<file path="src/rtl/brick_pkg.sv">
// rtl/brick_pkg.sv - shared screen geometry, colours and paddle FSM states
package brick_pkg;

    localparam int SCREEN_W = 160;
    localparam int SCREEN_H = 120;
    localparam int COLOUR_W = 3;
    localparam int COORD_W  = 10;

    localparam logic [COLOUR_W-1:0] COLOUR_BLACK = 3'b000;
    localparam logic [COLOUR_W-1:0] COLOUR_RED   = 3'b100;

    typedef enum logic [1:0] {
        S_IDLE,
        S_ERASE,
        S_DRAW,
        S_DONE
    } paddle_state_t;

endpackage

</file>
<file path="src/rtl/paddle_renderer_if.sv">
// rtl/paddle_renderer_if.sv - movement/redraw handshake and pixel write port
interface paddle_renderer_if
    import brick_pkg::*;
#(
    parameter int XW = COORD_W
);
    logic                enable;
    logic                left;
    logic                right;
    logic                draw_req;
    logic [XW-1:0]       x_out;
    logic [XW-1:0]       y_out;
    logic [COLOUR_W-1:0] colour;
    logic                wren;
    logic                busy;
    logic                done;
    logic [XW-1:0]       pos_x;

    modport slave (
        input  enable, left, right, draw_req,
        output x_out, y_out, colour, wren, busy, done, pos_x
    );

    modport master (
        output enable, left, right, draw_req,
        input  x_out, y_out, colour, wren, busy, done, pos_x
    );
endinterface

</file>
<file path="src/rtl/paddle_scan.sv">
// rtl/paddle_scan.sv - raster counter pair walking a W x H rectangle
module paddle_scan #(
    parameter int XW = 10,
    parameter int W  = 16,
    parameter int H  = 2
) (
    input  logic          clk,
    input  logic          resetn,
    input  logic          clear,
    input  logic          step,
    output logic [XW-1:0] qx,
    output logic [XW-1:0] qy,
    output logic          last
);
    localparam logic [XW-1:0] QX_MAX = XW'(W - 1);
    localparam logic [XW-1:0] QY_MAX = XW'(H - 1);

    // qx runs fastest; clear wins over step so a state change restarts the scan
    always_ff @(posedge clk) begin
        if (!resetn || clear) begin
            qx <= '0;
            qy <= '0;
        end else if (step) begin
            if (qx == QX_MAX) begin
                qx <= '0;
                qy <= (qy == QY_MAX) ? '0 : qy + 1'b1;
            end else begin
                qx <= qx + 1'b1;
            end
        end
    end

    // flags the final pixel of the rectangle
    always_comb begin
        last = (qx == QX_MAX) && (qy == QY_MAX);
    end
endmodule

</file>
<file path="src/rtl/paddle_renderer.sv">
// rtl/paddle_renderer.sv - paddle position register with erase-then-draw pixel streamer
module paddle_renderer #(
    parameter int         XW        = 10,
    parameter int         SCREEN_W  = 160,
    parameter int         PLAT_W    = 16,
    parameter int         PLAT_H    = 2,
    parameter int         PLAT_Y    = 110,
    parameter int         SPEED     = 1,
    parameter logic [2:0] FG_COLOUR = 3'b100,
    parameter logic [2:0] BG_COLOUR = 3'b000
) (
    input  logic             clk,
    input  logic             resetn,
    paddle_renderer_if.slave bus
);
    import brick_pkg::*;

    localparam logic [XW-1:0] MAX_X     = XW'(SCREEN_W - PLAT_W);
    localparam logic [XW:0]   MAX_X_W   = (XW+1)'(SCREEN_W - PLAT_W);
    localparam logic [XW-1:0] POS_RESET = XW'((SCREEN_W - PLAT_W) / 2);
    localparam logic [XW:0]   SPD       = (XW+1)'(SPEED);
    localparam logic [XW-1:0] TOP_Y     = XW'(PLAT_Y);

    generate
        if (PLAT_W > SCREEN_W) begin : g_bad_width
            $error("paddle wider than screen");
        end
        if (PLAT_Y + PLAT_H > SCREEN_H) begin : g_bad_height
            $error("paddle extends below screen");
        end
        if (SCREEN_W >= (1 << XW)) begin : g_bad_coord
            $error("coordinate width too small for screen");
        end
    endgenerate

    paddle_state_t state, state_next;
    logic [XW-1:0] pos_q, pos_next;
    logic [XW-1:0] new_x, old_x, drawn_x;
    logic          drawn_valid;
    logic          accept;
    logic          scan_clear, scan_step, scan_last;
    logic [XW-1:0] qx, qy;
    logic [XW:0]   pos_dec, pos_inc;

    paddle_scan #(.XW(XW), .W(PLAT_W), .H(PLAT_H)) u_scan (
        .clk    (clk),
        .resetn (resetn),
        .clear  (scan_clear),
        .step   (scan_step),
        .qx     (qx),
        .qy     (qy),
        .last   (scan_last)
    );

    // clamped move; only honoured in IDLE so a redraw sees one position
    always_comb begin
        pos_dec  = {1'b0, pos_q} - SPD;
        pos_inc  = {1'b0, pos_q} + SPD;
        pos_next = pos_q;
        if (state == S_IDLE && bus.enable && !bus.draw_req) begin
            if (bus.left && !bus.right) begin
                pos_next = pos_dec[XW] ? '0 : pos_dec[XW-1:0];
            end else if (bus.right && !bus.left) begin
                pos_next = (pos_inc > MAX_X_W) ? MAX_X : pos_inc[XW-1:0];
            end
        end
    end

    // next-state logic; the scan counters restart on every state change
    always_comb begin
        state_next = state;
        accept     = 1'b0;
        case (state)
            S_IDLE: begin
                if (bus.draw_req) begin
                    accept     = 1'b1;
                    state_next = (drawn_valid && drawn_x != pos_q) ? S_ERASE : S_DRAW;
                end
            end
            S_ERASE: if (scan_last) state_next = S_DRAW;
            S_DRAW:  if (scan_last) state_next = S_DONE;
            S_DONE:  state_next = S_IDLE;
            default: state_next = S_IDLE;
        endcase
        scan_clear = (state_next != state);
        scan_step  = (state == S_ERASE) || (state == S_DRAW);
    end

    // state, position and the record of what is currently on screen
    always_ff @(posedge clk) begin
        if (!resetn) begin
            state       <= S_IDLE;
            pos_q       <= POS_RESET;
            new_x       <= '0;
            old_x       <= '0;
            drawn_x     <= '0;
            drawn_valid <= 1'b0;
        end else begin
            state <= state_next;
            pos_q <= pos_next;
            if (accept) begin
                new_x <= pos_q;
                old_x <= drawn_x;
            end
            if (state == S_DONE) begin
                drawn_x     <= new_x;
                drawn_valid <= 1'b1;
            end
        end
    end

    // pixel port muxing: erase at the old spot, draw at the new one
    always_comb begin
        bus.wren   = 1'b0;
        bus.x_out  = '0;
        bus.y_out  = '0;
        bus.colour = BG_COLOUR;
        bus.busy   = (state != S_IDLE);
        bus.done   = (state == S_DONE);
        bus.pos_x  = pos_q;
        case (state)
            S_ERASE: begin
                bus.wren   = 1'b1;
                bus.x_out  = old_x + qx;
                bus.y_out  = TOP_Y + qy;
                bus.colour = BG_COLOUR;
            end
            S_DRAW: begin
                bus.wren   = 1'b1;
                bus.x_out  = new_x + qx;
                bus.y_out  = TOP_Y + qy;
                bus.colour = FG_COLOUR;
            end
            default: ;
        endcase
    end
endmodule

</file>
<file path="src/flat_wrapper.sv">
// flat-port wrapper written by rule: the top's interface ports become plain ports
module paddle_renderer_flat import brick_pkg::*;
#(
    parameter int         XW        = 10,
    parameter int         SCREEN_W  = 160,
    parameter int         PLAT_W    = 16,
    parameter int         PLAT_H    = 2,
    parameter int         PLAT_Y    = 110,
    parameter int         SPEED     = 1,
    parameter logic [2:0] FG_COLOUR = 3'b100,
    parameter logic [2:0] BG_COLOUR = 3'b000
)
  (clk, resetn, bus_enable, bus_left, bus_right, bus_draw_req, bus_x_out, bus_y_out, bus_colour, bus_wren, bus_busy, bus_done, bus_pos_x);
  paddle_renderer_if #(.XW(XW)) bus_i ();
  input  logic clk;
  input  logic resetn;
  input wire logic [$bits(bus_i.enable)-1:0] bus_enable;
  input wire logic [$bits(bus_i.left)-1:0] bus_left;
  input wire logic [$bits(bus_i.right)-1:0] bus_right;
  input wire logic [$bits(bus_i.draw_req)-1:0] bus_draw_req;
  output wire logic [$bits(bus_i.x_out)-1:0] bus_x_out;
  output wire logic [$bits(bus_i.y_out)-1:0] bus_y_out;
  output wire logic [$bits(bus_i.colour)-1:0] bus_colour;
  output wire logic [$bits(bus_i.wren)-1:0] bus_wren;
  output wire logic [$bits(bus_i.busy)-1:0] bus_busy;
  output wire logic [$bits(bus_i.done)-1:0] bus_done;
  output wire logic [$bits(bus_i.pos_x)-1:0] bus_pos_x;
  assign bus_i.enable = bus_enable;
  assign bus_i.left = bus_left;
  assign bus_i.right = bus_right;
  assign bus_i.draw_req = bus_draw_req;
  assign bus_x_out = bus_i.x_out;
  assign bus_y_out = bus_i.y_out;
  assign bus_colour = bus_i.colour;
  assign bus_wren = bus_i.wren;
  assign bus_busy = bus_i.busy;
  assign bus_done = bus_i.done;
  assign bus_pos_x = bus_i.pos_x;
  paddle_renderer #(.XW(XW), .SCREEN_W(SCREEN_W), .PLAT_W(PLAT_W), .PLAT_H(PLAT_H), .PLAT_Y(PLAT_Y), .SPEED(SPEED), .FG_COLOUR(FG_COLOUR), .BG_COLOUR(BG_COLOUR)) u_core (.clk(clk), .resetn(resetn), .bus(bus_i));
endmodule
</file>
<file path="config.mk">
export PLATFORM = asap7
export DESIGN_NAME = paddle_renderer_flat
export DESIGN_NICKNAME = d
export VERILOG_FILES = /design/src/rtl/brick_pkg.sv /design/src/rtl/paddle_renderer_if.sv /design/src/rtl/paddle_scan.sv /design/src/rtl/paddle_renderer.sv /design/src/flat_wrapper.sv
export SDC_FILE = /design/constraint.sdc
export NUM_CORES = 1
export LEC_CHECK = 0
export BUFFER_PORTS_ARGS = -buffer_cell BUFx2_ASAP7_75t_R
export CAP_MARGIN = 20
export CORE_MARGIN = 1
export CORE_UTILIZATION = 45
export CORNER = BC
export DETAILED_ROUTE_END_ITERATION = 16
export GPL_ROUTABILITY_DRIVEN = 1
export SKIP_LAST_GASP = 1
export SYNTH_ARGS = -nofsm -noshare
export SYNTH_HDL_FRONTEND = slang
export SYNTH_SLANG_ARGS = --single-unit
export TNS_END_PERCENT = 1
</file>
<file path="constraint.sdc">
# times in ps, capacitances in fF
create_clock -name clk -period 360 [get_ports clk]
set_input_delay 36 -clock clk [delete_from_list [all_inputs] [get_ports clk]]
set_output_delay 36 -clock clk [all_outputs]
set_load 2 [all_outputs]
</file>
==> results of run 1 <==
[cell usage after synthesis (all sizes together)]
master  instances
OR5             2
OAI21          17
MAJ             2
FA              1
OR2            10
XNOR2          10
AO22            3
AOI21           7
AND3           34
AO32            5
BUF            41
AO221           9
INV            64
AND2           32
AO211           1
OR3            22
AND4           10
TIELO           1
NOR3            2
OA31            1
AO21           21
OA211          39
OA21           26
OR4            10
XOR2           19
NOR2           17
DFFHQN         63
AND5            5
NAND3           1
NAND2          54
[metrics by stage]
stage | power (mW) | hold slack, ps
finish | 0.612 | 28.5
global route | 0.630 | 27.5
CTS | 0.615 | 27.4
detailed placement | 0.404 | 51.4
global placement | 0.403 | 51.6
floorplan | 0.389 | 49.7
[power by group]
group	switching [mW]	total (mW)	internal (mW)
Clock	0.0961	0.218	0.121
Sequential	0.0103	0.284	0.274
Combinational	0.0566	0.111	0.0538
Total	0.163	0.612	0.449
[cell families (layout without fill, tap and decap cells)]
logic type | count (synthesis) | after routing
compound gates | 129 | 129
other cells | 1 | 2
buf+inv | 105 | 123
simple gates | 199 | 199
xor+xnor | 29 | 29
fa+ha+maj | 3 | 3
flops | 63 | 63
[metal layers]
metal / vias to the layer above / GRT usage, % / routed length (um)
M7: - / 0 / 0
M4: 28 / 1.74 / 63
M5: 0 / 2.57 / 27
M1: 1831 / - / -
M6: 0 / 0 / 0
M2: 2418 / 16.6 / 485
M3: 177 / 15.1 / 570
[what timing repair did]
action / in CTS / in global routing
setup buffers: 0 / 0
resized for setup: 1 / 1
endpoints found under the setup margin: 1 / 1
[layout make-up]
type	count	share of cell area (%)
timing repair buffer	43	4.85
multi-input combinational	360	56.8
clock inverter	1	0.109
inverter	64	4.26
tie	2	0.131
clock buffer	15	2.70
tap	86	3.74
sequential	63	27.4
[flip-flops by register name, summed over array words and instances (netlist names)]
register            flops
u_core.u_scan.qy       10
u_core.u_scan.qx       10
u_core.state            2
u_core.drawn_x         10
u_core.old_x           10
u_core.new_x           10
u_core.drawn_valid      1
u_core.bus.pos_x       10
[critical path: cells and delay by family (launching register included)]
kind,cells,cell delay [ps]
AOI/OAI and AO/OA,4,121
buffers and inverters,2,39
DFF,1,55
and+or+nand+nor,2,48
[worst max path at each step]
stage	to	cells after the start	startpoint
after CTS	bus_x_out[9]	8	u_core.state[1]$_SDFF_PN0_
final	bus_x_out[9]	8	u_core.state[1]$_SDFF_PN0_
after global routing	bus_x_out[9]	8	u_core.state[1]$_SDFF_PN0_
after global placement	bus_x_out[9]	8	u_core.state[1]$_SDFF_PN0_
after detailed placement	bus_x_out[9]	8	u_core.state[1]$_SDFF_PN0_
after floorplan	bus_x_out[8]	9	u_core.state[1]$_SDFF_PN0_
==> metrics.md, run 1 <==
| Metric | Value |
|---|---|
| Setup Skew | `3.05 ps` |
| Number of global-route vias before repair | `4150` |
| Critical Path RT | `approximately 320 ps` |
| Yosys synthesis warning count | `1` |
| Slew Limit Fails | `0` |
| Crit end category | `output port` |
| Reg2reg end | `u_core.u_scan.qy[6]$_SDFFE_PP0P_` |
| Place WS | `42.7 ps` |
| H-tree levels | `3` |
| Seq/Total Area, Yosys | `between 20% and 30%` |
| Total track usage | `under 10%` |
| Die Y | `13.8 um` |
| Post-synthesis compound-gate area fraction | `between 20% and 30%` |
| Crit-path slowest cell | `DFFHQNx2` |
| Launching point of the worst reg2reg path | `u_core.u_scan.qx[0]$_SDFFE_PP0P_` |
| Dominant cells by area after synthesis | `DFFHQNx1 (29%), NAND2x1 (7.6%), OA211x2 (7.3%), XOR2x2 (4.9%), AND3x1 (4.6%)` |
| Post-synthesis xor/xnor area fraction | `approximately 7.4%` |
| Power Density | `9140 nW/um^2` |
| Most common cell after layout, fill and taps aside | `DFFHQNx1` |
| Leading area contributor after synthesis | `DFFHQNx1` |
| First-pass GRT wire length | `1860 um` |
| WHS Endpoint | `u_core.bus.pos_x[9]$_SDFFE_PN0P_` |
| TritonCTS Sinks | `63` |
| Worst slew margin | `59.0%` |
| Dpl cells | `roughly 620` |
| Final ANT Viol Nets | `0` |
| GRT overflow | `0` |
| Share of layout cells above drive strength 1 | `between 30% and 40%` |
| Hold Path Class | `in2reg` |
| CTS tree | `done` |
| Final cell count without fillers | `634` |
| Slowest stage delay, CP | `~55 ps` |
| Hold Vio Cnt, Final | `0` |
| Simple-gate share of the synthesized area | `29.3%` |
| Multi-input gate area | `between 30 and 40 sq um` |
| Setup WS post-layout | `11.1 ps` |
| Clock Latency Late Sink | `46 ps` |
| Fin area | `67.0 sq um` |
| Initial drt markers | `about 90` |
| Commonest non-fill, non-tap cells in the layout | `DFFHQNx1 (62), INVx1 (61), NAND2x1 (54), BUFx2 (40), OA211x2 (39)` |
| Routed len/inst | `1.81 um` |
| Largest family of logic cells by synthesized area | `simple AND/OR/NAND/NOR gates` |
| Dpl cell area | `65.1 sq um` |
| Final period util | `96.9%` |
| # setup viols final | `0` |
| Die width | `13.8 um` |
| Reg2Reg Setup Slack | `a little under 80 ps` |
| Nets | `550` |
| Fill count | `750` |
| Initial core utilization | `a little under half` |
| Worst vdd ir | `2740 uV` |
| Max-cap viol count | `0` |
| Routed via count | `4454` |
| Leak pwr | `~45 nW` |
| Reg2Reg Depth | `7` |
| RSZ-0062 raised after global routing | `no` |
| Hold Path Stages | `4` |
| Num CTS Buffers | `9` |
| Routability-driven placement congestion ratio | `0.534` |
| ANT cells | `0` |
| Status | `complete, no violations` |
| Core ar. | `about 140 sq um` |
| Synth Cell Area | `62.5 sq um` |
| # hold bufs at CTS | `0` |
| Worst Tran Pin Value | `131 ps` |
| Synthesized area per cell | `0.118 sq um` |
| # DRC | `0` |
| Final setup TNS | `0 ps` |
| Drt first pass iters | `4` |
| Seq cells post-synth | `63` |
| Critical Setup Path Class | `reg2out` |
| # IOs | `42` |
| CP Max Fanout | `12` |
| Root Buffer | `BUFx4` |
| Fmax | `2870 MHz` |
| Vias/cell | `7.03` |
| Reg area | `18.4 sq um` |
| Routed wire length | `~1100 um` |
| Area growth syn-to-layout | `7.13%` |
| Worst-path clk slew | `between 15 and 20 ps` |
| Post-synth cell types | `43` |
| Adder-Cell Fraction of Synth Area | `0.746%` |
| FP Rows | `43` |
| Hold wc startpoint | `bus_right` |
| Post-Synthesis Cells | `529` |
| Final core utilization | `49.3%` |
| Buffers on Ports | `39` |
| Post-synth top area share | `between 20% and 30%` |
| Worst Path Arrival | `313 ps` |
| Startpoint Class | `register` |
| Worst path cell trace | `INVx2 -> NAND2x1 -> AO21x1 -> AO221x2 -> AO221x1 -> OA211x2 -> OR4x1 -> BUFx2` |
| Clk buf depth | `2` |
| Die area | `190 sq um` |
| Post-DP HPWL | `a little under 900 um` |
| Tmin final | `around 350 ps` |
| Largest net degree at the start of global routing | `46` |
(Power assumes the default switching activity.)
==> inputs of run 2 (changes only) <==
ABC_CLOCK_PERIOD_IN_PS = 360   (was default)
GPL_TIMING_DRIVEN = 0   (was default)
RECOVER_POWER = 50   (was default)
==> metrics.md, run 2 (synthesis gave the netlist of run 1 again) <==
| Metric | Value |
|---|---|
| Status | `complete, no violations` |
| Initial drt markers | `95` |
| First-pass GRT wire length | `1980 um` |
| Die width | `around 14 um` |
| Multi-input gate area | `~38 sq um` |
| Leak pwr | `48.8 nW` |
| M3 usage | `16.3%` |
| FP Rows | `43` |
| Power Density | `9120 nW/um^2` |
| Crit end category | `output port` |
| Worst Path Arrival | `309 ps` |
| Startpoint Class | `register` |
| GRT overflow | `0` |
| CTS tree | `done` |
| Initial core utilization | `46.0%` |
| Die Y | `13.8 um` |
| Share of layout cells above drive strength 1 | `between 40 and 50%` |
| Routability-driven placement congestion ratio | `0.559` |
| Max-cap viol count | `0` |
| GRT M2 Usage | `18.1%` |
| Clock Latency Late Sink | `47 ps` |
| Num CTS Buffers | `9` |
| Place WS | `52.4 ps` |
| Slew Limit Fails | `0` |
| Largest net degree at the start of global routing | `11` |
| Wl on M2 | `roughly 530 um` |
| Routed len/inst | `1.84 um` |
| H-tree levels | `3` |
| Hold Vio Cnt, Final | `0` |
| Area growth syn-to-layout | `11.9%` |
| Core ar. | `136 sq um` |
| ANT cells | `0` |
| # DRC | `0` |
| Worst-path clk slew | `roughly 18 ps` |
| Final setup TNS | `0 ps` |
| Clk buf depth | `2` |
| Die area | `190 sq um` |
| RSZ-0062 raised after global routing | `no` |
| Setup WS post-layout | `15.3 ps` |
| Number of global-route vias before repair | `4173` |
| Critical Setup Path Class | `reg2out` |
| Final ANT Viol Nets | `0` |
| Hold_ws | `roughly 22 ps` |
| Worst vdd ir | `2500 uV` |
| Drt first pass iters | `4` |
| Vias/cell | `just under 7` |
| Most common cell after layout, fill and taps aside | `BUFx2` |
| Critical Path RT | `324 ps` |
| # IOs | `42` |
| Global route hottest layer | `M2` |
| # setup viols final | `0` |
| TritonCTS Sinks | `63` |
| Buffers on Ports | `38` |
| Routed via count | `around 4.6k` |
| Nets | `587` |
| Fmax | `2900 MHz` |
| Hold Path Class | `in2reg` |
| Wire length on M3 | `607 um` |
| Tmin final | `~340 ps` |
| Worst Tran Pin Value | `47.7 ps` |
| WL M4 | `68 um` |
| Commonest non-fill, non-tap cells in the layout | `BUFx2 (71), INVx1 (63), DFFHQNx1 (62), NAND2x1 (54), OA211x2 (39)` |
| Reg area | `18.4 sq um` |
| Setup Skew | `3.71 ps` |
| Total track usage | `7.99%` |
| CP Max Fanout | `9` |
| Post-DP HPWL | `981 um` |
| Final period util | `between 90% and 100%` |
| Worst slew margin | `85.1%` |
| # hold bufs at CTS | `0` |
| Fill count | `just over 700` |
| Root Buffer | `BUFx4` |
| M4 Usage GRT | `2.07%` |
| Routed wire length | `1240 um` |
==> run 2: final timing paths <==
kind	cells after the start	to	startpoint	slack, ps
worst min register to register	2	u_core.drawn_valid$_SDFFE_PN0P_	u_core.drawn_valid$_SDFFE_PN0P_	52
worst max register to register	8	u_core.u_scan.qy[6]$_SDFFE_PP0P_	u_core.u_scan.qx[0]$_SDFFE_PP0P_	88
worst min-delay path	3	u_core.bus.pos_x[3]$_SDFFE_PN1P_	resetn	22
worst max-delay path	10	bus_x_out[8]	u_core.state[0]$_SDFF_PN0_	15
==> run 2: layer usage <==
| metal | share of wire, % | vias up |
|---|---|---|
| M5 | 2.2 | 0 |
| M7 | 0 | - |
| M2 | 43 | 2480 |
| M6 | 0 | 0 |
| M1 | - | 1905 |
| M3 | 49 | 177 |
| M4 | 5.5 | 31 |
==> run 2: cell type report <==
| type | instances | share of cell area [%] |
|---|---|---|
| inverters | 64 | 4.04 |
| repair buffers | 39 | 4.06 |
| multi-input cells | 360 | 54.4 |
| clock buffers | 16 | 2.98 |
| flip-flops and latches | 63 | 26.3 |
| plain buffers | 41 | 4.58 |
| well taps | 86 | 3.58 |
| tie cells | 2 | 0.125 |
==> run 2: worst max-delay path, cell delays in order (launching register included) <==
cell,delay (ps)
DFFHQNx1,37
BUFx3,20
INVx3,13
OR4x1,31
NAND2x1,17
FAx1,24
MAJx2,28
OR4x1,34
AND5x1,25
AO211x2,16
BUFx2,15
==> run 2: repair_timing <==
item,in CTS,in global routing
gates resized for setup,0,1
endpoints found under the setup margin,0,3
setup buffers,0,1
==> run 2: through the flow <==
stage	area [sq um]	power (mW)	instances	utilization, %
2_1_floorplan	62.6	0.389	530	-
3_3_place_gp	67.9	0.408	654	49.9
3_5_place_dp	67.9	0.409	654	49.9
4_1_cts	70.0	0.641	670	51.4
5_1_grt	70.0	0.655	671	51.4
6_report	70.0	0.638	671	51.4
==> run 2: where the power goes <==
group          switching (mW)  total [mW]  internal [mW]
sequential            0.00653       0.280          0.274
clock                  0.0971       0.239          0.142
combinational          0.0624       0.119         0.0569
total                   0.166       0.638          0.472
==> inputs of run 3 (changes only) <==
--- a/config.mk
+++ b/config.mk
@@ -10,5 +10,5 @@
 export CAP_MARGIN = 20
 export CORE_MARGIN = 1
-export CORE_UTILIZATION = 45
+export CORE_UTILIZATION = 30
 export CORNER = BC
 export DETAILED_ROUTE_END_ITERATION = 16
@@ -17,4 +17,5 @@
 export RECOVER_POWER = 50
 export SKIP_LAST_GASP = 1
+export SLEW_MARGIN = 10
 export SYNTH_ARGS = -nofsm -noshare
 export SYNTH_HDL_FRONTEND = slang
==> constraint.sdc (replaced) <==
# times in ps, capacitances in fF
create_clock -name clk -period 360 [get_ports clk]
set_input_delay 36 -clock clk [delete_from_list [all_inputs] [get_ports clk]]
set_output_delay 36 -clock clk [all_outputs]
set_load 0.5 [all_outputs]
==> metrics.md, run 3 (synthesis gave the netlist of run 1 again) <==
| Metric | Value |
|---|---|
| Routability-driven placement congestion ratio | `0.552` |
| Final period util | `96.1%` |
| Die width | `16.4 um` |
| Die area | `270 sq um` |
| Hold wc startpoint | `resetn` |
| Routed wire length | `between 1000 and 1500 um` |
| FP Rows | `53` |
| Worst vdd ir | `3370 uV` |
| H-tree levels | `3` |
| Routed via count | `4656` |
| Initial drt markers | `106` |
| # hold bufs at CTS | `0` |
| Final setup TNS | `0 ps` |
| Fmax | `2890 MHz` |
| Die Y | `between 15 and 20 um` |
| CP Max Fanout | `10` |
| Worst path cell trace | `INVx2 -> BUFx3 -> AND4x1 -> NOR2x1 -> OA211x2 -> AO221x2 -> OA211x2 -> OR4x1 -> BUFx2` |
| WP buf/inv | `3` |
| Root Buffer | `BUFx4` |
| Slew Limit Fails | `0` |
| Routed len/inst | `1.83 um` |
| Vias/cell | `6.73` |
| GRT overflow | `0` |
| Reg2Reg Depth | `8` |
| Tmin final | `346 ps` |
| Number of global-route vias before repair | `4264` |
| Launching point of the worst reg2reg path | `u_core.u_scan.qx[0]$_SDFFE_PP0P_` |
| Nets | `588` |
| Initial core utilization | `30.4%` |
| Hold Path Class | `in2reg` |
| Clk buf depth | `2` |
| Dpl cells | `674` |
| Reg2reg end | `u_core.u_scan.qy[6]$_SDFFE_PP0P_` |
| Startpoint Class | `register` |
| Total track usage | `under 10%` |
| Setup Skew | `3.31 ps` |
| Crit end category | `output port` |
| Reg2Reg Setup Slack | `91 ps` |
| Fill count | `994` |
| Power Density | `between 9000 and 10000 nW/um^2` |
| Clock Latency Late Sink | `47 ps` |
| Worst slew margin | `85.4%` |
| Max-cap viol count | `0` |
| Core ar. | `206 sq um` |
| Critical Path RT | `324 ps` |
| TritonCTS Sinks | `63` |
| RSZ-0062 raised after global routing | `no` |
| # setup viols final | `0` |
| Stages on the worst setup path | `9` |
| Critical Setup Path Class | `reg2out` |
| Crit-path slowest cell | `DFFHQNx2` |
| Drt first pass iters | `4` |
| Hold Vio Cnt, Final | `0` |
| Buffers on Ports | `38` |
| Worst Path Arrival | `310 ps` |
| Status | `complete, no violations` |
| Area growth syn-to-layout | `13.6%` |
| Post-DP HPWL | `a little under 1000 um` |
| Share of layout cells above drive strength 1 | `42.0%` |
| CTS tree | `done` |
| Critical path's most frequent cell | `OA211x2` |
| Slowest stage delay, CP | `54 ps` |
| Crit. Startpoint | `u_core.state[1]$_SDFF_PN0_` |
| # IOs | `42` |
| Largest net degree at the start of global routing | `12` |
| Most common cell after layout, fill and taps aside | `BUFx2` |
| Final Power | `0.674 mW` |
| Final cell count without fillers | `slightly below 700` |
| # DRC | `0` |
| Num CTS Buffers | `9` |
| ANT cells | `0` |
| Reg area | `approximately 18 sq um` |
| Commonest non-fill, non-tap cells in the layout | `BUFx2 (71), INVx1 (62), DFFHQNx1 (62), NAND2x1 (54), OA211x2 (39)` |
| First-pass GRT wire length | `1980 um` |
| Critical Path End | `bus_x_out[9]` |
| Multi-input gate area | `38.1 sq um` |
| Worst Tran Pin Value | `46.7 ps` |
| Leak pwr | `between 40 and 50 nW` |
| Worst-path clk slew | `17 ps` |
| Crit path max-delay family | `compound AO/OA/AOI/OAI gates` |
| Final ANT Viol Nets | `0` |
[run 3: cell count changes in the layout (fill, tap and decap cells not counted)]
cell | previous run | this run
BUFx24 | 0 | 2
AO221x2 | 1 | 2
INVx6 | 0 | 1
BUFx4f | 4 | 2
BUFx3 | 7 | 9
AO221x1 | 8 | 7
BUFx12 | 3 | 1
INVx1 | 63 | 62
INVx2 | 0 | 1
[run 3: worst min-delay path, cell delays in order]
cell and delay (ps):
BUFx2 19, INVx1 11, AO221x1 17
[run 3: power by group]
part	switching (mW)	internal (mW)	leakage, nW
clock network	0.107	0.171	2.14
logic	0.0586	0.0569	37.0
registers	0.00692	0.273	10.3
[run 3: final cells by class]
type | instances | share of cell area, %
plain buffers | 41 | 4.51
clock buffers | 15 | 3.28
clock inverters | 1 | 0.164
inverters | 64 | 4.00
multi-input cells | 360 | 53.5
flip-flops and latches | 63 | 25.9
well taps | 106 | 4.35
tie cells | 2 | 0.123
repair buffers | 40 | 4.14
[run 3: layer usage]
layer	wire length (um)	track usage (%)	share of wire (%)
M2	519	12.4	41
M3	636	12.0	50
M4	91	1.90	7.2
M5	16	1.04	1.3
M6	0	0	0
M7	0	0	0
[run 3: metrics by stage]
step	utilization, %	setup WS (ps)	area [sq um]	hold WS [ps]
after CTS	34.5	0.605	70.9	21.8
after global routing	34.6	3.21	71.1	21.3
final	34.6	14.0	71.1	24.0
after floorplan	-	82.4	62.6	49.7
after global placement	33.3	54.3	68.5	51.5
after detailed placement	33.3	51.2	68.5	51.4
[run 3: how the worst min path moves through the flow]
stage          slack, ps                          endpoint  cells past startpoint
5_1_grt               21  u_core.bus.pos_x[3]$_SDFFE_PN1P_                      3
3_5_place_dp          51   u_core.drawn_valid$_SDFFE_PN0P_                      2
2_1_floorplan         50  u_core.u_scan.qy[9]$_SDFFE_PP0P_                      2
4_1_cts               22  u_core.bus.pos_x[3]$_SDFFE_PN1P_                      3
3_3_place_gp          52   u_core.drawn_valid$_SDFFE_PN0P_                      2
6_report              24  u_core.bus.pos_x[3]$_SDFFE_PN1P_                      3
[run 3: timing repair]
item                       4_1_cts  5_1_grt
hold endpoints to repair         0        0
pin swaps                        0        2
gates resized for setup          1        2
setup buffers                    0        2
setup endpoints to repair        1        2
cloned                           0        0
